===== config.mk =====
export PLATFORM = asap7
export DESIGN_NAME = spi_transaction_fsm
export DESIGN_NICKNAME = d
export VERILOG_FILES = /design/src/rtl/spi_transaction_fsm.sv
export SDC_FILE = /design/constraint.sdc
export NUM_CORES = 1
export LEC_CHECK = 0
export ABC_CLOCK_PERIOD_IN_PS = 382
export BUFFER_PORTS_ARGS = -buffer_cell BUFx3_ASAP7_75t_R
export CORE_MARGIN = 1.2
export CORE_UTILIZATION = 30
export CORNER = TC
export DETAILED_ROUTE_END_ITERATION = 10
export SYNTH_ARGS = -nofsm -noshare
export SYNTH_HDL_FRONTEND = slang
export SYNTH_SLANG_ARGS = --single-unit

===== constraint.sdc =====
# times in ps, capacitances in fF
create_clock -name clk -period 382 [get_ports clk]
set_input_delay 57.3 -clock clk [delete_from_list [all_inputs] [get_ports clk]]
set_output_delay 57.3 -clock clk [all_outputs]
set_load 0.5 [all_outputs]

===== src/rtl/spi_transaction_fsm.sv =====
// Transaction sequencer for the SPI memory slave: address, R/W bit, then 8 data bits in or out.
// Optional SCLK-idle watchdog is enabled by defining SPI_TIMEOUT_EN.
module spi_transaction_fsm #(
  parameter int unsigned addrwidth     = 7,
  parameter int unsigned datawidth     = 8,
  parameter int unsigned timeoutcycles = 255
) (
  input  logic clk,
  input  logic reset,
  input  logic cs_cond,
  input  logic sclk_pos,
  input  logic sclk_neg,
  input  logic rw_bit,
  output logic addr_we,
  output logic sr_we,
  output logic dm_we,
  output logic miso_buff,
  output logic busy,
  output logic abort
);

  localparam int unsigned CntW = $clog2(addrwidth + datawidth + 1);

  typedef enum logic [2:0] {
    StIdle,
    StGetAddr,
    StLatchAddr,
    StReadLoad,
    StReadShift,
    StWriteRecv,
    StWriteCommit,
    StDone
  } state_e;

  state_e          state_q, state_d;
  logic [CntW-1:0] cnt_q, cnt_d;
  logic            addr_we_d, sr_we_d, dm_we_d, miso_buff_d, busy_d, abort_d;
  logic            start_ok;
  logic            in_xfer;

`ifdef SPI_TIMEOUT_EN
  localparam int unsigned WdogW = $clog2(timeoutcycles + 1);

  logic [WdogW-1:0] wdog_q, wdog_d;
  logic             lock_q, lock_d;
  logic             expired;
`endif

  always_comb begin
    state_d     = state_q;
    cnt_d       = cnt_q;
    abort_d     = 1'b0;
    in_xfer     = (state_q != StIdle) && (state_q != StDone);
`ifdef SPI_TIMEOUT_EN
    lock_d      = lock_q;
    start_ok    = !lock_q;
    expired     = ((state_q == StGetAddr) || (state_q == StReadShift) ||
                   (state_q == StWriteRecv)) && !sclk_pos && !sclk_neg &&
                  (wdog_q == WdogW'(timeoutcycles - 1));
`else
    start_ok    = 1'b1;
`endif

    unique case (state_q)
      StIdle: begin
        if (!cs_cond && start_ok) state_d = StGetAddr;
      end
      StGetAddr: begin
        if (sclk_pos) begin
          if (cnt_q == CntW'(addrwidth)) state_d = StLatchAddr;
          else                           cnt_d   = cnt_q + CntW'(1);
        end
      end
      StLatchAddr:   state_d = rw_bit ? StReadLoad : StWriteRecv;
      StReadLoad:    state_d = StReadShift;
      StReadShift: begin
        if (sclk_neg) begin
          if (cnt_q == CntW'(datawidth - 1)) state_d = StDone;
          else                               cnt_d   = cnt_q + CntW'(1);
        end
      end
      StWriteRecv: begin
        if (sclk_pos) begin
          if (cnt_q == CntW'(datawidth - 1)) state_d = StWriteCommit;
          else                               cnt_d   = cnt_q + CntW'(1);
        end
      end
      StWriteCommit: state_d = StDone;
      StDone: begin
        if (cs_cond) state_d = StIdle;
      end
      default:       state_d = StIdle;
    endcase

    // Premature CS release overrides whatever the transaction wanted to do.
    if (cs_cond && in_xfer) begin
      state_d = StIdle;
      abort_d = 1'b1;
    end
`ifdef SPI_TIMEOUT_EN
    else if (expired) begin
      state_d = StIdle;
      abort_d = 1'b1;
      lock_d  = 1'b1;
    end
    if (state_q == StIdle && cs_cond) lock_d = 1'b0;

    if (sclk_pos || sclk_neg || (state_q != StGetAddr && state_d == StGetAddr)) begin
      wdog_d = '0;
    end else if (wdog_q != WdogW'(timeoutcycles)) begin
      wdog_d = wdog_q + WdogW'(1);
    end else begin
      wdog_d = wdog_q;
    end
`endif

    if (state_d != state_q) cnt_d = '0;

    addr_we_d   = (state_d == StLatchAddr);
    sr_we_d     = (state_d == StReadLoad);
    dm_we_d     = (state_d == StWriteCommit);
    miso_buff_d = (state_d == StReadShift);
    busy_d      = (state_d != StIdle);
  end

  always_ff @(posedge clk) begin
    if (reset) begin
      state_q   <= StIdle;
      cnt_q     <= '0;
      addr_we   <= 1'b0;
      sr_we     <= 1'b0;
      dm_we     <= 1'b0;
      miso_buff <= 1'b0;
      busy      <= 1'b0;
      abort     <= 1'b0;
`ifdef SPI_TIMEOUT_EN
      wdog_q    <= '0;
      lock_q    <= 1'b0;
`endif
    end else begin
      state_q   <= state_d;
      cnt_q     <= cnt_d;
      addr_we   <= addr_we_d;
      sr_we     <= sr_we_d;
      dm_we     <= dm_we_d;
      miso_buff <= miso_buff_d;
      busy      <= busy_d;
      abort     <= abort_d;
`ifdef SPI_TIMEOUT_EN
      wdog_q    <= wdog_d;
      lock_q    <= lock_d;
`endif
    end
  end

endmodule


===== asap7_excerpts/config.mk =====
# Excerpt of asap7/config.mk
# A value set with ?= is a default, which the design's own settings replace.
export DONT_USE_CELLS          = *x1p*_ASAP7* *xp*_ASAP7*
export DONT_USE_CELLS          += SDF* ICG*
export PLACE_DENSITY ?= 0.60
export MIN_ROUTING_LAYER       ?= M2
export MIN_CLK_ROUTING_LAYER   ?= M4
export MAX_ROUTING_LAYER       ?= M7

===== asap7_excerpts/tech.lef =====
# Excerpt of asap7/lef/asap7_tech_1x_201209.lef
LAYER M2
  TYPE ROUTING ;
  DIRECTION HORIZONTAL ;
  WIDTH 0.018 ;
  PITCH 0.045 0.036 ;
END M2
LAYER M3
  TYPE ROUTING ;
  DIRECTION VERTICAL ;
  PITCH 0.036 ;
  WIDTH 0.018 ;
END M3
LAYER M4
  TYPE ROUTING ;
  DIRECTION HORIZONTAL ;
  PITCH 0.048 ;
  WIDTH 0.024 ;
END M4
LAYER M5
  TYPE ROUTING ;
  DIRECTION VERTICAL ;
  PITCH 0.048 ;
  WIDTH 0.024 ;
END M5
LAYER M6
  TYPE ROUTING ;
  DIRECTION HORIZONTAL ;
  PITCH 0.064 ;
  WIDTH 0.032 ;
END M6
LAYER M7
  TYPE ROUTING ;
  DIRECTION VERTICAL ;
  PITCH 0.064 ;
  WIDTH 0.032 ;
  TYPE ROUTING ;
  DIRECTION VERTICAL ;
END M7
# Excerpt of asap7/lef/asap7sc7p5t_28_R_1x_220121a.lef
SITE asap7sc7p5t
  CLASS CORE ;
  SIZE 0.054 BY 0.270 ;
END asap7sc7p5t

===== asap7_excerpts/setRC.tcl =====
# Excerpt of asap7/setRC.tcl
# kohm/um and fF/um, for estimates until the routed wires are extracted.
set_layer_rc -layer M2 -resistance 4.62311E-02 -capacitance 1.84542E-01
set_layer_rc -layer M3 -resistance 3.63251E-02 -capacitance 1.53955E-01
set_layer_rc -layer M4 -resistance 2.03083E-02 -capacitance 1.89434E-01
set_layer_rc -layer M5 -resistance 1.93005E-02 -capacitance 1.71593E-01
set_layer_rc -layer M6 -resistance 1.18619E-02 -capacitance 1.76146E-01
set_layer_rc -layer M7 -resistance 1.25311E-02 -capacitance 1.47030E-01
set_wire_rc -signal -resistance 3.23151E-02 -capacitance 1.73323E-01
set_wire_rc -clock -resistance 5.13971E-02 -capacitance 1.44549E-01

===== asap7_excerpts/cells.lib =====
/* An excerpt, not the whole library; the values are those that the flow read. It holds, for a
   selection of cell families, the type with the most instances after synthesis of run 1. Some cells
   of the worst setup path after layout of run 1 are included. Some of that path's arcs have their
   delay table, with only the index points near the path's slews and loads. Of an arc's conditions,
   only those that set its delay on the path are kept. Units and nominal conditions, the same in
   each file, are given once. Other cells, attributes and tables are omitted. */
/* asap7/lib/NLDM/asap7sc7p5t_AO_RVT_TT_nldm_211120.lib.gz */
library (asap7sc7p5t_AO_RVT_TT_nldm_211120) {
  delay_model : table_lookup;
  capacitive_load_unit (1,ff);
  leakage_power_unit : "1pW";
  time_unit : "1ps";
  voltage_unit : "1V";
  input_threshold_pct_fall : 50;
  input_threshold_pct_rise : 50;
  nom_temperature : 25;
  nom_voltage : 0.7;
  output_threshold_pct_fall : 50;
  output_threshold_pct_rise : 50;
  slew_lower_threshold_pct_fall : 10;
  slew_lower_threshold_pct_rise : 10;
  slew_upper_threshold_pct_fall : 90;
  slew_upper_threshold_pct_rise : 90;
  operating_conditions (PVT_0P7V_25C) {
    process : 1;
    temperature : 25;
    voltage : 0.7;
  }
  lu_table_template (delay_template_7x7_x1) {
    variable_1 : input_net_transition;
    variable_2 : total_output_net_capacitance;
  }
  cell (AO221x1_ASAP7_75t_R) {
    area : 0.1458;
    pin (Y) {
      direction : output;
      function : "(A1 * A2) + (B1 * B2) + (C)";
      max_capacitance : 46.08;
      timing () {
        related_pin : "C";
        timing_sense : positive_unate;
        timing_type : combinational;
        when : "(A1 * !A2 * B1 * !B2)";
        cell_fall (delay_template_7x7_x1) {
          index_1 ("10, 20");
          index_2 ("0.72, 1.44");
          values ( \
            "30.5744, 34.1732", \
            "33.0316, 36.6469" \
          );
        }
      }
    }
    pin (A1) {
      direction : input;
      capacitance : 0.47191;
      rise_capacitance : 0.464921;
      fall_capacitance : 0.47191;
    }
    pin (A2) {
      direction : input;
      capacitance : 0.437606;
      rise_capacitance : 0.435392;
      fall_capacitance : 0.437606;
    }
    pin (B1) {
      direction : input;
      capacitance : 0.517836;
      rise_capacitance : 0.517645;
      fall_capacitance : 0.517836;
    }
    pin (B2) {
      direction : input;
      capacitance : 0.484954;
      rise_capacitance : 0.484954;
      fall_capacitance : 0.479405;
    }
    pin (C) {
      direction : input;
      capacitance : 0.481658;
      rise_capacitance : 0.475252;
      fall_capacitance : 0.481658;
    }
  }
}
/* asap7/lib/NLDM/asap7sc7p5t_INVBUF_RVT_TT_nldm_220122.lib.gz */
library (asap7sc7p5t_INVBUF_RVT_TT_nldm_211120) {
  cell (INVx1_ASAP7_75t_R) {
    area : 0.04374;
    leakage_power () {
      value : 51.1588;
    }
    pin (Y) {
      direction : output;
      function : "!A";
      max_capacitance : 46.08;
    }
    pin (A) {
      direction : input;
      capacitance : 0.619928;
      rise_capacitance : 0.619928;
      fall_capacitance : 0.619647;
    }
  }
}
/* asap7/lib/NLDM/asap7sc7p5t_SEQ_RVT_TT_nldm_220123.lib */
library (asap7sc7p5t_SEQ_RVT_TT_nldm_220123) {
  lu_table_template (delay_template_7x7) {
    variable_1 : input_net_transition;
    variable_2 : total_output_net_capacitance;
  }
  cell (DFFHQNx1_ASAP7_75t_R) {
    area : 0.2916;
    leakage_power () {
      value : 229.737;
    }
    pin (QN) {
      direction : output;
      function : "IQN";
      max_capacitance : 46.08;
      timing () {
        related_pin : "CLK";
        timing_sense : non_unate;
        timing_type : rising_edge;
        cell_rise (delay_template_7x7) {
          index_1 ("20, 40");
          index_2 ("5.76, 11.52");
          values ( \
            "77.9935, 101.628", \
            "83.3979, 107.046" \
          );
        }
      }
    }
    pin (CLK) {
      direction : input;
      capacitance : 0.474736;
      rise_capacitance : 0.474467;
      fall_capacitance : 0.474736;
    }
    pin (D) {
      direction : input;
      capacitance : 0.558822;
      rise_capacitance : 0.558822;
      fall_capacitance : 0.555706;
    }
    ff (IQN,IQNN) {
      clocked_on : "CLK";
      next_state : "!D";
    }
  }
}
/* asap7/lib/NLDM/asap7sc7p5t_SIMPLE_RVT_TT_nldm_211120.lib.gz */
library (asap7sc7p5t_SIMPLE_RVT_TT_nldm_211120) {
  lu_table_template (delay_template_7x7_x1) {
    variable_1 : input_net_transition;
    variable_2 : total_output_net_capacitance;
  }
  cell (AND3x1_ASAP7_75t_R) {
    area : 0.08748;
    leakage_power () {
      value : 100.76;
    }
    pin (Y) {
      direction : output;
      function : "(A * B * C)";
      max_capacitance : 46.08;
    }
    pin (A) {
      direction : input;
      capacitance : 0.589755;
      rise_capacitance : 0.589102;
      fall_capacitance : 0.589755;
    }
    pin (B) {
      direction : input;
      capacitance : 0.553015;
      rise_capacitance : 0.553015;
      fall_capacitance : 0.541101;
    }
    pin (C) {
      direction : input;
      capacitance : 0.55229;
      rise_capacitance : 0.55229;
      fall_capacitance : 0.539277;
    }
  }
  cell (AND4x2_ASAP7_75t_R) {
    area : 0.11664;
    pin (Y) {
      direction : output;
      function : "(A * B * C * D)";
      max_capacitance : 92.16;
      timing () {
        related_pin : "C";
        timing_sense : positive_unate;
        timing_type : combinational;
        cell_rise (delay_template_7x7_x1) {
          index_1 ("40, 80, 160");
          index_2 ("1.44, 2.88, 5.76");
          values ( \
            "41.8059, 46.535, 54.1687", \
            "47.6268, 52.4955, 60.3749", \
            "56.9291, 62.0109, 70.018" \
          );
        }
      }
    }
    pin (A) {
      direction : input;
      capacitance : 0.594102;
      rise_capacitance : 0.593134;
      fall_capacitance : 0.594102;
    }
    pin (B) {
      direction : input;
      capacitance : 0.551155;
      rise_capacitance : 0.551155;
      fall_capacitance : 0.540222;
    }
    pin (C) {
      direction : input;
      capacitance : 0.548683;
      rise_capacitance : 0.548683;
      fall_capacitance : 0.536434;
    }
    pin (D) {
      direction : input;
      capacitance : 0.565816;
      rise_capacitance : 0.565816;
      fall_capacitance : 0.553128;
    }
  }
  cell (NOR2x1_ASAP7_75t_R) {
    area : 0.08748;
    leakage_power () {
      value : 82.0628;
    }
    pin (Y) {
      direction : output;
      function : "(!A * !B)";
      max_capacitance : 46.08;
    }
    pin (A) {
      direction : input;
      capacitance : 1.00136;
      rise_capacitance : 0.963743;
      fall_capacitance : 1.00136;
    }
    pin (B) {
      direction : input;
      capacitance : 1.01718;
      rise_capacitance : 1.01718;
      fall_capacitance : 1.01471;
    }
  }
  cell (XNOR2x1_ASAP7_75t_R) {
    area : 0.17496;
    pin (Y) {
      direction : output;
      function : "(A * B) + (!A * !B)";
      max_capacitance : 46.08;
      timing () {
        related_pin : "B";
        timing_sense : positive_unate;
        timing_type : combinational;
        when : "A";
        cell_rise (delay_template_7x7_x1) {
          index_1 ("40, 80");
          index_2 ("1.44, 2.88");
          values ( \
            "28.6793, 32.3506", \
            "34.4642, 38.1911" \
          );
        }
      }
    }
    pin (A) {
      direction : input;
      capacitance : 1.51956;
      rise_capacitance : 1.48636;
      fall_capacitance : 1.51956;
    }
    pin (B) {
      direction : input;
      capacitance : 1.51635;
      rise_capacitance : 1.50544;
      fall_capacitance : 1.51635;
    }
  }
}

After elaboration in Yosys (flattened, before gate mapping) --
Cells that the tools add are included.
Word-level totals: bits in registers 13, logic and storage cells 50
Operators by class: $add $sub $neg 1, equality and inequality tests 16, multiplexer cells 16, reductions and logical operators 9
Operator list (number):
- two-way mux 3 bit | 10
- one-hot mux 3 bit (8 select lines) | 1
- == test 3 bit, second input constant | 6
- == test 3 x 2 -> 1 bit, second input constant | 4
- two-way mux 4 bit | 3
- one-hot mux 4 bit (2 select lines) | 1
- nonzero test 3 bit | 2
- adder 4 x 1 -> 4 bit, second input constant | 1
- == test 4 x 3 -> 1 bit, second input constant | 1
- OR reduction 2 bit | 2
- == test 3 x 1 -> 1 bit, second input constant | 1
- logical NOT 3 bit | 1
- inequality test 3 bit | 1
- inequality test 3 bit, second input constant | 1
- AND reduction 3 bit | 1
- logical AND 1 bit | 2
- inequality test 2 x 1 -> 1 bit, second input constant | 1
- inequality test 2 bit, second input constant | 1
- nonzero test 2 bit | 1
- two-way mux 1 bit | 1

Logic depth before layout (Yosys ltp) --
Gate-level depths: netlist of run 1.
depth in word-level cells 7, mapped depth 7

Worst setup path after synthesis of run 1 --
No wires, ideal clock.
kind register to register, start point reg state_q[1], end point reg cnt_q[3], setup time 20.5 ps, arrival 254.2 ps, path slack 107.4 ps, stages on the path, launching flop included 7, path buffers 0, period minus slack after synthesis 274.6 ps, path through DFFHQNx1 > INVx3 > OA211x2 > AO221x1 > OAI22x1 > XNOR2x1 > AND4x2
On the way: longest elaborated chain between the ends 6, elaborated cells on any way between the ends 30
Ends and longest elaborated chain:
- start: declaration | RTL line 35 | state_e state_q, state_d;
- start signal: assignment | RTL line 128 | state_q <= StIdle;
- start signal: assignment | RTL line 141 | state_q <= state_d;
- two-way mux 3 bit, or another cell as far along | RTL line 84 | if (cnt_q == CntW'(datawidth - 1)) state_d = StWriteCommit;
- two-way mux 3 bit, or another cell as far along | RTL line 83 | if (sclk_pos) begin
- one-hot mux 3 bit (8 select lines) / logical AND 1 bit (equally long branches) | RTL line 64, 96
- two-way mux 3 bit | RTL line 96 | if (cs_cond && in_xfer) begin
- inequality test 3 bit | RTL line 117 | if (state_d != state_q) cnt_d = '0;
- OR reduction 2 bit (no source line)
- end signal: assignment | RTL line 142 | cnt_q <= cnt_d;
- end: declaration | RTL line 36 | logic [CntW-1:0] cnt_q, cnt_d;
Parallel ways exist; a longest one is shown, timed or not. A chain may end at the register's enable or synchronous reset.

Final worst setup path of run 1 --
Ends and elaborated chain as after synthesis.

The excerpt's cells in the synthesized netlist of run 1 --
Instances and area:
- INVx1 | number 14, area of all instances 0.612 µm²
- DFFHQNx1 | number 13, area of all instances 3.791 µm²
- AND3x1 | number 7, area of all instances 0.612 µm²
- NOR2x1 | number 6, area of all instances 0.525 µm²
- AND4x2 | number 3, area of all instances 0.350 µm²
- XNOR2x1 | number 1, area of all instances 0.175 µm²
- AO221x1 | number 1, area of all instances 0.146 µm²
- types not in the excerpt (16) | number 31, area of all instances 3.120 µm²
- all cells | number 76, area of all instances 9.331 µm²

Worst setup path after layout of run 1, arc by arc --
Loads are pin plus wire capacitance. Wire resistance can move a delay away from a plain table lookup.
Start of the path: kind register to register, clock arrival at the launching flip-flop 41.4 ps
Arc by arc:
- DFFHQNx1 | arc CLK to QN, transitions rise to rise, wire delay to the input 0.0 ps, slew at the input 24.0 ps, load capacitance 5.89 fF, cell delay 79.5 ps
- INVx3 | arc A to Y, transitions rise to fall, wire delay to the input 0.1 ps, slew at the input 63.2 ps, load capacitance 2.27 fF, cell delay 15.2 ps
- OA211x2 | arc C to Y, transitions fall to fall, wire delay to the input 0.2 ps, slew at the input 17.9 ps, load capacitance 1.17 fF, cell delay 40.6 ps
- AO221x1 | arc C to Y, transitions fall to fall, wire delay to the input 0.1 ps, slew at the input 14.4 ps, load capacitance 1.04 fF, cell delay 33.2 ps
- OAI22x1 | arc B1 to Y, transitions fall to rise, wire delay to the input 0.1 ps, slew at the input 15.1 ps, load capacitance 5.35 fF, cell delay 32.7 ps
- XNOR2x1 | arc B to Y, transitions rise to rise, wire delay to the input 0.6 ps, slew at the input 60.0 ps, load capacitance 2.71 fF, cell delay 34.7 ps
- AND4x2 | arc C to Y, transitions rise to rise, wire delay to the input 0.2 ps, slew at the input 44.3 ps, load capacitance 0.61 fF, cell delay 39.7 ps
At the end point: arrival 318.4 ps, data required time 411.3 ps, path slack 92.9 ps

==> run summary, run 1 <==
The flow ran to the end, and the final reports show no timing, DRC or antenna violations. The analysis attributes to cell leakage a power of 10.3 nW. The worst-case reg-to-reg path depth is 6, and the placeable core region is 29.7 um^2. The area fraction of the dominant cell type after synthesis came out at 40.6%. The average instance in the mapped netlist occupies 0.123 um^2. The most critical setup path has its startpoint at state_q[1]$_SDFF_PP0_.

The maximum level of the CTS H-tree was 1; the post-CTS setup buffer count was 0. The initial utilization of the core area, before any placement, comes to 31.4%. Using the TritonRoute via totals, the vias-per-cell ratio works out to 5.12.

In the final layout, the share of cells above drive strength 1 is 37.8%. The slowest cell on the critical path is DFFHQNx1_ASAP7_75t_R. The net switching fraction of the power came out at 23.9%. Fill cells in the final layout number 155. During placement, the flow inserted port buffers numbering 11. Of the total power, the clock network draws 32.6%.

The type of the worst min-delay path is in -> reg. Global placer's final weighted congestion: 0.451. Entering global routing, the biggest net connects 11 pins.

The number of hold-slack violations in the final timing report came out at 0. The tools report the critical path capture point as cnt_q[3]$_SDFFE_PP0P_. TritonCTS built the clock tree. For the cell count after synthesis, the log shows 76. Counting flops with an async set or reset pin after synthesis yields a share of 0%. The areal power density over the cells works out to 6150 nW/um^2. After clock tree synthesis, the flow added hold-fix buffers numbering 0. The number of buffers on the longest clock path came out at 2. The run gives 318 ps as the arrival time at the worst endpoint. In the post-synthesis netlist, the biggest area contributors are DFFHQNx1_ASAP7_75t_R (41%), AND3x1_ASAP7_75t_R (6.6%), INVx1_ASAP7_75t_R (6.6%).

After detailed routing, the number of remaining DRC violations is 0. The critical path goes through INVx3 > OA211x2 > AO221x1 > OAI22x1 > XNOR2x1 > AND4x2. Of the available clock period, the critical path in the final layout requires 75.7%.

The combined buffer and inverter count along the critical path came out at 1. The most used flip-flop cell after synthesis is DFFHQNx1_ASAP7_75t_R. After layout, the minimum clock period comes to 289 ps. The number of cell rows came out at 20. In this run the critical register-to-register path is launched from state_q[1]$_SDFF_PP0_.

Via count of the first global-routing pass: 630. Relative to the synthesized area, the layout overhead comes to 24.7%. Across all register-to-register paths, the minimum setup slack is 93 ps. The measured slew at the worst slew-check pin came out at 83.0 ps. For this run, the slowest stage of the critical path takes 80 ps.

The later-pin clock latency in the skew report is 41 ps. Global routing used 3.30% of the available tracks across all layers. The worst slack after detailed placement was 94.1 ps.

The number of vias in the routed layout came out at 665. Sequential elements use 40.6% of the synthesized area. The number of gates resized after CTS came out at 0.

The floorplan step set the die width to 7.98 um. IR analysis of the VDD net gives a maximum drop of 3.48 mV. In this run the clock root is driven by a BUFx2_ASAP7_75t_R. On the critical path the largest part of the delay comes from compound AO/OA/AOI/OAI gates. The run gives 17.1 uW as the net switching power figure. The library cell with the largest summed area after synthesis was DFFHQNx1_ASAP7_75t_R. The first global-routing pass estimated 258 um of wire. The tools report the number of max-slew violations in the final report as 0. Clock-pin slew was measured on the worst setup and hold paths at 24 ps. Wires add up to 158 um.

The antenna violation net count after detailed routing is 0. For the netlist area before placement, the log shows 9.33 um^2. The number of nets handed over by synthesis was 82. The combinational power share came out at 9.5%. At the end of the flow, the number of nets in the layout was 97.

The overflow left after global routing was 0. The type of origin of the critical path was a flop. The tools report the internal power component as 54.4 uW. The required time at the endpoint of the critical path was 411 ps; the biggest fanout along the worst timing path was 7. The tool flagged a number of max-cap violations equal to 0. In this run the critical register-to-register path is captured at cnt_q[3]$_SDFFE_PP0P_. The setup TNS is 0 ps, and the clock net sink count is 13.

Counting distinct cell types in the post-synthesis netlist gives 23. The number of antenna diodes in the final layout is 0. For the die area, the log shows 63.6 um^2. The top-level port count is 12, and the number of synthesized register bits is 13. Measured against its own limit, the worst slew margin works out to 74.0%. The logs give 1 for the number of warnings printed during yosys synthesis and 0 for the number of failing setup endpoints in the final timing report. In this run the vertical extent of the chip is 7.98 um.

Buffers inserted during clock tree synthesis total 3. The number of detailed-route iterations in the first pass is 2. The routed length per placed instance was 1.22 um; the sequential cell fraction of total power was 57.9%. The capturing element type of the critical path was a flop.

Setup repair after global routing left no endpoint under its margin. The sum of net half-perimeters after detailed placement was 125 um; the worst setup slack after layout was 92.9 ps. The detailed router finished its first iteration with 38 violations.

The type of the worst setup path was reg -> reg. The clock arrives with 3.05 ps of skew. The critical path depth in cells is 6, and the timing-limited maximum frequency is 3460 MHz.
power by group through the flow:
stage / clock network, mW / registers (mW) / logic (mW)
finish: 0.0234 / 0.0414 / 0.00677
global route: 0.0254 / 0.0415 / 0.00717
CTS: 0.0240 / 0.0414 / 0.00678
detailed placement: 0 / 0.0431 / 0.00674
global placement: 0 / 0.0431 / 0.00674
floorplan: 0 / 0.0426 / 0.00499
cell usage in the layout, fill, tap and decap left out:
cell and instances:
AOI211x1_ASAP7_75t_R 1, AND3x2_ASAP7_75t_R 3, NAND2x1_ASAP7_75t_R 3, AND2x2_ASAP7_75t_R 3, NOR2x1_ASAP7_75t_R 6, INVx3_ASAP7_75t_R 1
AND3x1_ASAP7_75t_R 7, BUFx3_ASAP7_75t_R 11, OAI22x1_ASAP7_75t_R 1, OR3x1_ASAP7_75t_R 4, OA21x2_ASAP7_75t_R 3, OR4x1_ASAP7_75t_R 1
INVx2_ASAP7_75t_R 2, AO21x1_ASAP7_75t_R 2, OA33x2_ASAP7_75t_R 1, OA211x2_ASAP7_75t_R 3, OAI21x1_ASAP7_75t_R 1, BUFx2_ASAP7_75t_R 4
OR5x1_ASAP7_75t_R 1, AO221x1_ASAP7_75t_R 1, XNOR2x1_ASAP7_75t_R 1, AND4x2_ASAP7_75t_R 3, DFFHQNx1_ASAP7_75t_R 13, INVx1_ASAP7_75t_R 14
per-layer routing:
metal / wire length, um / up-vias / track usage (%)
M3: 69 / 34 / 6.18
M4: 19 / 6 / 2.17
M2: 64 / 342 / 6.83
M6: 0 / 0 / 0
M5: 4 / 0 / 1.04
M7: 0 / - / 0
M1: - / 283 / -
flip-flops by register name, indices dropped and copies added (netlist names):
signal / flops
busy: 1
dm_we: 1
addr_we: 1
miso_buff: 1
cnt_q: 4
state_q: 3
sr_we: 1
abort: 1
how the worst min path moves through the flow:
stage,startpoint,endpoint,cells past startpoint
floorplan,reset,busy$_SDFF_PP0_,1
detailed placement,cnt_q[3]$_SDFFE_PP0P_,cnt_q[3]$_SDFFE_PP0P_,2
CTS,cs_cond,busy$_SDFF_PP0_,2
global route,cs_cond,busy$_SDFF_PP0_,2
global placement,cnt_q[3]$_SDFFE_PP0P_,cnt_q[3]$_SDFFE_PP0P_,2
finish,cs_cond,busy$_SDFF_PP0_,2
cells by family (layout without fill, tap and decap cells):
group | Yosys count | count (layout) | share of synthesized area, %
compound gates | 13 | 13 | 16.7
xor+xnor | 1 | 1 | 1.88
buf+inv | 18 | 32 | 9.84
flops | 13 | 13 | 40.6
simple gates | 31 | 31 | 30.9
synth_stat cells (2+ instances only):
cell type	number
AO21x1_ASAP7_75t_R	2
NOR2x1_ASAP7_75t_R	6
DFFHQNx1_ASAP7_75t_R	13
INVx1_ASAP7_75t_R	14
AND4x2_ASAP7_75t_R	3
AND3x2_ASAP7_75t_R	3
OR3x1_ASAP7_75t_R	4
AND2x2_ASAP7_75t_R	3
INVx2_ASAP7_75t_R	2
OA211x2_ASAP7_75t_R	3
OA21x2_ASAP7_75t_R	3
NAND2x1_ASAP7_75t_R	3
AND3x1_ASAP7_75t_R	7
per-stage QoR:
| stage | cells | utilization, % | instance area [um^2] | hold WS (ps) | total power, mW |
|---|---|---|---|---|---|
| finish | 130 | 39.1 | 11.6 | 26.9 | 0.0716 |
| global route | 130 | 39.1 | 11.6 | 25.0 | 0.0740 |
| detailed placement | 126 | 38.1 | 11.3 | 67.1 | 0.0499 |
| floorplan | 76 | - | 9.33 | 52.8 | 0.0476 |
| CTS | 130 | 39.1 | 11.6 | 25.8 | 0.0722 |
| global placement | 126 | 38.1 | 11.3 | 67.2 | 0.0499 |
final cells by class:
class                      instances  area [um^2]  share of cell area (%)
timing repair buffer              11        0.962                    8.27
inverter                          17        0.802                    6.89
clock buffer                       4        0.292                    2.51
multi-input combinational         45         4.62                    39.7
tap                               40         1.17                    10.0
sequential                        13         3.79                    32.6
(Power assumes the default switching activity.)
==> run 2: changes to the inputs <==
- ABC_AREA: unset -> 1
- ABC_CLOCK_PERIOD_IN_PS: 382 -> 300
- clock period: 382 -> 300 ps (I/O delays scaled with it)
==> run summary, run 2 <==
For the final database, setup skew stands at 3.96 ps. Ranked by instance count, the synthesized netlist is headed by INVx1_ASAP7_75t_R (14), DFFHQNx1_ASAP7_75t_R (13), NAND2x1_ASAP7_75t_R (13), NOR2x1_ASAP7_75t_R (13), AOI21x1_ASAP7_75t_R (7). The async set-reset flop share out of synthesis was 0%.

Derived from the worst setup path, the maximum achievable clock frequency is 3590 MHz. Hold is met by 11.7 ps. In the layout the commonest cells are INVx1_ASAP7_75t_R (14), NAND2x1_ASAP7_75t_R (13), NOR2x1_ASAP7_75t_R (13), DFFHQNx1_ASAP7_75t_R (13), BUFx3_ASAP7_75t_R (12).

Total placed instance area: 14.6 um^2. Cell with the most instances after synthesis: INVx1_ASAP7_75t_R. The tools report the maximum level of the CTS H-tree as 1. In this run the power spent charging and discharging nets is 26.6 uW. The number of max-slew violations in the final report is 0, and the area growth from synthesis to layout is 19.1%. After layout, the design draws a total of 108 uW.

After filler insertion, the fill cell instance count of the layout stands at 196. STA classifies the critical path startpoint as a flop. The area fraction of the dominant cell type after synthesis is 30.1%, and the number of gates resized after CTS is 0. The via count of the first global-routing pass came out at 757. Sequential cells account for 48.7% of the total power.

Share of total power in the clock network: 38.4%. The type of the worst min-delay path was in -> reg. The tools report the capturing element type of the critical path as a flop. After synthesis the cells add up to 12.6 um^2. The run gives 0 as the final antenna diode count. TritonCTS built the clock tree.

The tools report the filler-free cell count of the finished design as 163. By area, the combinational part of the netlist is dominated by simple AND/OR/NAND/NOR gates. Summing the areas of all xor and xnor instances in the mapped netlist gives 2.55% of the synthesized area. The starting utilization of the core area came out at 31.5%.

The largest registers in the layout are cnt_q (4), state_q (3). The register with the most flip-flops in the layout has 4 of them. Across every metal layer, demand over resource in global routing totals 2.99%. When the netlist entered floorplanning its net count stood at 109. In this run the core area contains 23 standard-cell rows. Time the worst path needs with I/O delays and setup: 278 ps.

Library cell with the largest summed area after synthesis: DFFHQNx1_ASAP7_75t_R. Of the total power, the share spent switching nets is 24.6%. The share of total power dissipated in combinational logic is 13.0%. Counting distinct cell types in the post-synthesis netlist gives 20.

Counting every sink on the clock net gives 13. The count of nets left with antenna violations once routing finished came out at 0. For the net count reported at finish, the log shows 124. The run gives 2 as the number of detailed-route iterations in the first pass. In this run the worst path has a maximum fanout of 6. The number of hold buffers added after CTS is 0.

Of the available clock period, the critical path in the final layout requires 92.7%. For the worst slack after detailed placement, the log shows 27.1 ps. By area the synthesized netlist is led by DFFHQNx1_ASAP7_75t_R (30%), NAND2x1_ASAP7_75t_R (9.0%), NOR2x1_ASAP7_75t_R (9.0%).

The die covers 78.8 um^2. Counting cells, the worst reg-to-reg path comes to 9. The total area inside the core boundary comes to 39.9 um^2.

The most used flip-flop cell after synthesis is DFFHQNx1_ASAP7_75t_R. Total DRC errors in the routed layout: 0. The fraction of the mapped netlist area in adder cells was 0%; the number of hold-slack violations in the final timing report was 0.

Setup repair after global routing left no endpoint under its margin. Of the synthesized area, sequential elements account for 30.1%. The internal power of the cells totals 81.7 uW. The post-synthesis compound-gate area fraction is 15.4%, and the worst setup slack after layout is 21.8 ps. Measured along the y axis, the die boundary spans 8.88 um.

For this block, the via count after detailed routing is 741. For this block, the routed nets add up to 173 um of wire. The number of failing setup endpoints in the final timing report was 0. The type of the worst setup path was reg -> reg.

The global placer's final weighted congestion is 0.470, and the register-to-register setup slack is 22 ps. The cell count after synthesis was 103; the worst ir drop on vdd was 1.45 mV. CTS placed an instance of BUFx2_ASAP7_75t_R at the clock tree root. The average size of a mapped cell came out at 0.122 um^2. The die width is 8.88 um. Required time at the endpoint of the critical path: 336 ps. The simple-gate share of the synthesized area works out to 39.9%. The max capacitance violation total was 0; the post-CTS setup buffer count was 0. Setup total negative slack on the finished layout was measured at 0 ps. Summed over all cells, the static leakage comes to 13.0 nW.

The first global-routing pass estimated 303 um of wire. The number of synthesized register bits is 13. The first-iteration detailed-routing DRC count is 8, and the top-level port count is 12.

After detailed routing, the number of vias per cell comes to 4.55. No sink is reached through more buffers than the 2 on the longest clock path. In this run the tightest slew margin relative to its limit is 67.5%.

After routing the design area is 15.0 um^2. The port buffer count is 11. The leading cell type in the layout, fill and taps excluded is INVx1_ASAP7_75t_R. Buffers inserted during clock tree synthesis total 3. For the worst setup path, the data arrival time is 314 ps. The run gives 42 ps as the later-pin clock latency in the skew report. The run finished with clean final reports. The number of warnings printed during yosys synthesis was 1; the measured slew at the worst slew-check pin was 104 ps. Summed over all nets, the half-perimeter wirelength after detailed placement is 155 um.

The pin count of the biggest net entering global routing is 9. The tools report the startpoint of the worst register-to-register path as state_q[1]$_SDFF_PP0_. The total overflow left after global routing is 0. The endpoint identified for the worst register-to-register timing path is cnt_q[2]$_SDFFE_PP0P_.

Areal power density over the cells: 7230 nW/um^2. In the final layout, the share of cells above drive strength 1 is 32.5%. The most critical setup path has its endpoint at cnt_q[2]$_SDFFE_PP0P_.

The core occupancy in the finished layout was 37.6%; the register clock-pin slew on the reported worst setup and hold paths was 26 ps. In this run the worst setup path begins at state_q[1]$_SDFF_PP0_. In this run, placement finished with an instance count of 159. More flip-flops sit in one register than any other, and that register is cnt_q.

Dividing the detail-routed wire length by the instance count gives 1.06 um.
-- run 2: worst min-delay path by stage --
stage / start / end / slack (ps) / depth (start not counted)
finish: cs_cond / busy$_SDFF_PP0_ / 12 / 2
global route: cs_cond / busy$_SDFF_PP0_ / 10 / 2
CTS: cs_cond / busy$_SDFF_PP0_ / 11 / 2
detailed placement: cs_cond / busy$_SDFF_PP0_ / 62 / 2
global placement: cs_cond / busy$_SDFF_PP0_ / 61 / 2
floorplan: reset / busy$_SDFF_PP0_ / 43 / 1
-- run 2: cells by family (layout without fill, tap and decap cells) --
group	count (synthesis)	count (layout)
buf+inv	23	37
compound gates	18	18
flops	13	13
simple gates	47	47
xor+xnor	2	2
-- run 2: final cells by class --
cell class	count	area, um^2	share of cell area (%)
flip-flops and latches	13	3.79	25.3
repair buffers	12	1.05	7.00
inverters	21	1.11	7.39
well taps	46	1.34	8.95
clock buffers	4	0.423	2.82
multi-input cells	67	7.28	48.5
-- run 2: power groups by stage --
| stage | registers [mW] | logic, mW | clock network, mW |
|---|---|---|---|
| after floorplan | 0.0543 | 0.0113 | 0 |
| after global placement | 0.0549 | 0.0141 | 0 |
| after detailed placement | 0.0549 | 0.0142 | 0 |
| after CTS | 0.0528 | 0.0142 | 0.0421 |
| after global routing | 0.0528 | 0.0149 | 0.0441 |
| final | 0.0527 | 0.0141 | 0.0416 |
-- run 2: critical path, cell delays in order, from the launching register on --
cell and delay [ps]:
DFFHQNx1_ASAP7_75t_R 97, INVx8_ASAP7_75t_R 21, NAND2x2_ASAP7_75t_R 15, NOR2x1_ASAP7_75t_R 12, AOI21x1_ASAP7_75t_R 20, INVx1_ASAP7_75t_R 13, OAI21x1_ASAP7_75t_R 26, NAND2x1_ASAP7_75t_R 19
NAND2x2_ASAP7_75t_R 25, NOR3x1_ASAP7_75t_R 20
-- run 2: per-layer routing --
metal	vias to the layer above	routed length, um	track usage [%]
M1	340	-	-
M2	376	69	5.86
M3	18	84	5.99
M4	7	10	0.788
M5	0	8	1.97
M6	0	0	0
M7	-	0	0
==> run 3: changes to the inputs <==
- ABC_CLOCK_PERIOD_IN_PS: 300 -> 330
- clock period: 300 -> 330 ps (I/O delays scaled with it)
==> run summary, run 3 (same netlist as run 2, synthesis figures left out) <==
The worst hold path terminates at busy$_SDFF_PP0_. Combined buffer and inverter count along the critical path: 1. Counting flops per register, the top entry is cnt_q. Setup violations remaining at the end of the flow were counted as 0. For this run, the top clock speed supported by timing is 3660 MHz.

The via count of the first global-routing pass is 785, and the number of buffers created by CTS is 3. The area growth from synthesis to layout was 17.4%. The slowest cell on the critical path was DFFHQNx1_ASAP7_75t_R.

Top cell family by delay on the critical path: flip-flops. The time the worst path needs with I/O delays and setup came out at 273 ps. The die extent in y works out to 8.88 um. In this run the clock root is driven by a BUFx2_ASAP7_75t_R. The starting utilization of the core area is 31.5%. Arrival time at the worst endpoint: 302 ps. The type of the worst setup path is reg -> reg. The worst hold margin was 17.0 ps; the number of vias in the routed layout was 748.

Buffers placed on the I/O ports in this run total 11. The critical path goes through INVx8 > NAND2x2 > NOR2x2 > AOI21x1 > AOI21x1 > XOR2x2 > NOR3x1. The run gives 8 as the pin count of the biggest net entering global routing. The detail route stage leaves a number of antenna-violating nets equal to 0. The combined area of the multi-input logic cells was 7.28 um^2; the maximum cell stage delay along the critical path was 95 ps.

The worst register-to-register path begins at state_q[1]$_SDFF_PP0_. The logs give 0 for the number of gates resized after CTS and 2 for the number of detailed-route iterations in the first pass. Buffers inserted to repair hold after CTS numbered 0.

The total length of routed wires is 178 um. The number of cells on the worst reg-to-reg path is 7. Setup repair after global routing left no endpoint under its margin. Detailed placement ended at an HPWL of 159 um.

At the worst endpoint, the required time is 359 ps. The worst setup path is launched from a flop. Number of max-slew violations in the final report: 0. The register with the most flip-flops in the layout has 4 of them.

After detailed placement, the total cell area comes to 14.5 um^2. Summed over all cells, the static leakage comes to 12.6 nW. The tools report the first-iteration detailed-routing DRC count as 9.

For the number of buffers on the longest clock path, the log shows 2. The logs give 42 ps for the later-pin clock latency in the skew report and 14.8 um^2 for the post-route cell area. The post-route fraction of the period consumed by the critical path was 82.7%; the max capacitance violation total was 0. The floorplan has 23 rows. The tools report the number of hold-slack violations in the final timing report as 0. Dividing the detail-routed wire length by the instance count gives 1.10 um. Terminus of the critical flop-to-flop path: cnt_q[2]$_SDFFE_PP0P_. The ratio of cells with drive above 1 in the final layout is 31.9%. Die area: 78.8 um^2. In the final layout, the registers with the most flip-flops are cnt_q (4), state_q (3). The startpoint of the worst hold path is cs_cond. The flow ran to the end, and the final reports show no timing, DRC or antenna violations. After detailed routing, the number of remaining DRC violations is 0. In the layout the commonest cells are INVx1_ASAP7_75t_R (14), NAND2x1_ASAP7_75t_R (13), NOR2x1_ASAP7_75t_R (13), DFFHQNx1_ASAP7_75t_R (13), BUFx3_ASAP7_75t_R (11). The final total power came out at 88.1 uW. The capturing element type of the critical path was a flop. The congestion estimate from routability-driven global placement came to 0.476. The area of all sequential standard cells came out at 3.79 um^2. The first global-routing pass estimated 321 um of wire. Type of the worst min-delay path: in -> reg.

The setup TNS is 0 ps, and the worst ir drop on vdd is 1.08 mV. For this design the top-level I/O count stands at 12. The worst hold path passes through 2 cells. The total area inside the core boundary comes to 39.9 um^2.

The cell repeated most along the worst path was AOI21x1_ASAP7_75t_R. The tree built by TritonCTS fans out to 13 sinks. For the overflow left after global routing, the log shows 0. TritonCTS built the clock tree. The layout has 201 filler cells.

The logs give 1 for the maximum level of the CTS H-tree and 3.23% for the total global-route track usage. The biggest fanout along the worst timing path works out to 6. The logs give 0 for the post-CTS setup buffer count and 57 ps for the register-to-register setup slack. At the pin with the least slew margin, the transition time is 96.7 ps. 0 antenna diodes ended up in the layout.

The die width works out to 8.88 um. The leading cell type in the layout, fill and taps excluded is INVx1_ASAP7_75t_R. On the final layout, the worst clock skew is 2.87 ps. The net count reported at finish is 123, and the register clock-pin slew on the reported worst setup and hold paths is 25 ps.

Measured against its own limit, the worst slew margin works out to 69.8%. The average via count per standard cell was 4.62. The areal power density over the cells came out at 5970 nW/um^2.
## run 3: layout make-up
class | count | area share, %
sequential | 13 | 25.7
inverter | 21 | 7.50
tap | 46 | 9.08
multi-input combinational | 67 | 49.3
clock buffer | 4 | 1.97
timing repair buffer | 11 | 6.52
## run 3: worst max-delay path by stage
| stage | start | endpoint | slack [ps] | cells after the start |
|---|---|---|---|---|
| CTS | state_q[1]$_SDFF_PP0_ | cnt_q[0]$_SDFFE_PP0P_ | 56 | 7 |
| finish | state_q[1]$_SDFF_PP0_ | cnt_q[2]$_SDFFE_PP0P_ | 57 | 7 |
| global placement | state_q[0]$_SDFF_PP0_ | cnt_q[1]$_SDFFE_PP0P_ | 59 | 9 |
| floorplan | state_q[2]$_SDFF_PP0_ | cnt_q[0]$_SDFFE_PP0P_ | 77 | 7 |
| global route | state_q[1]$_SDFF_PP0_ | cnt_q[2]$_SDFFE_PP0P_ | 42 | 7 |
| detailed placement | state_q[1]$_SDFF_PP0_ | cnt_q[0]$_SDFFE_PP0P_ | 54 | 7 |
## run 3: per-stage QoR
stage	utilization [%]	instances	setup slack, ps
after global placement	36.3	158	59.0
final	37.0	162	57.0
after floorplan	-	103	77.4
after CTS	37.0	162	56.0
after global routing	37.0	162	42.1
after detailed placement	36.3	158	53.9
## run 3: layer usage
| layer | up-vias | wire, um | share of wire (%) | track usage (%) |
|---|---|---|---|---|
| M6 | 0 | 0 | 0 | 0 |
| M4 | 8 | 13 | 7.3 | 0.893 |
| M3 | 22 | 79 | 44 | 5.87 |
| M7 | - | 0 | 0 | 0 |
| M2 | 380 | 73 | 41 | 6.90 |
| M1 | 338 | - | - | - |
| M5 | 0 | 11 | 6.2 | 2.24 |
## run 3: where the power goes
part	switching [mW]	internal [mW]	leakage (nW)
sequential	0.000930	0.0471	2.86
clock	0.0154	0.0123	0.273
combinational	0.00740	0.00498	9.47
total	0.0238	0.0643	12.6
## run 3: worst reg2reg max path, stage delays in order, from the launching register on
cell                  delay, ps
DFFHQNx1_ASAP7_75t_R         95
INVx8_ASAP7_75t_R            21
NAND2x2_ASAP7_75t_R          20
NOR2x2_ASAP7_75t_R           14
AOI21x1_ASAP7_75t_R          20
AOI21x1_ASAP7_75t_R          29
XOR2x2_ASAP7_75t_R           47
NOR3x1_ASAP7_75t_R           14
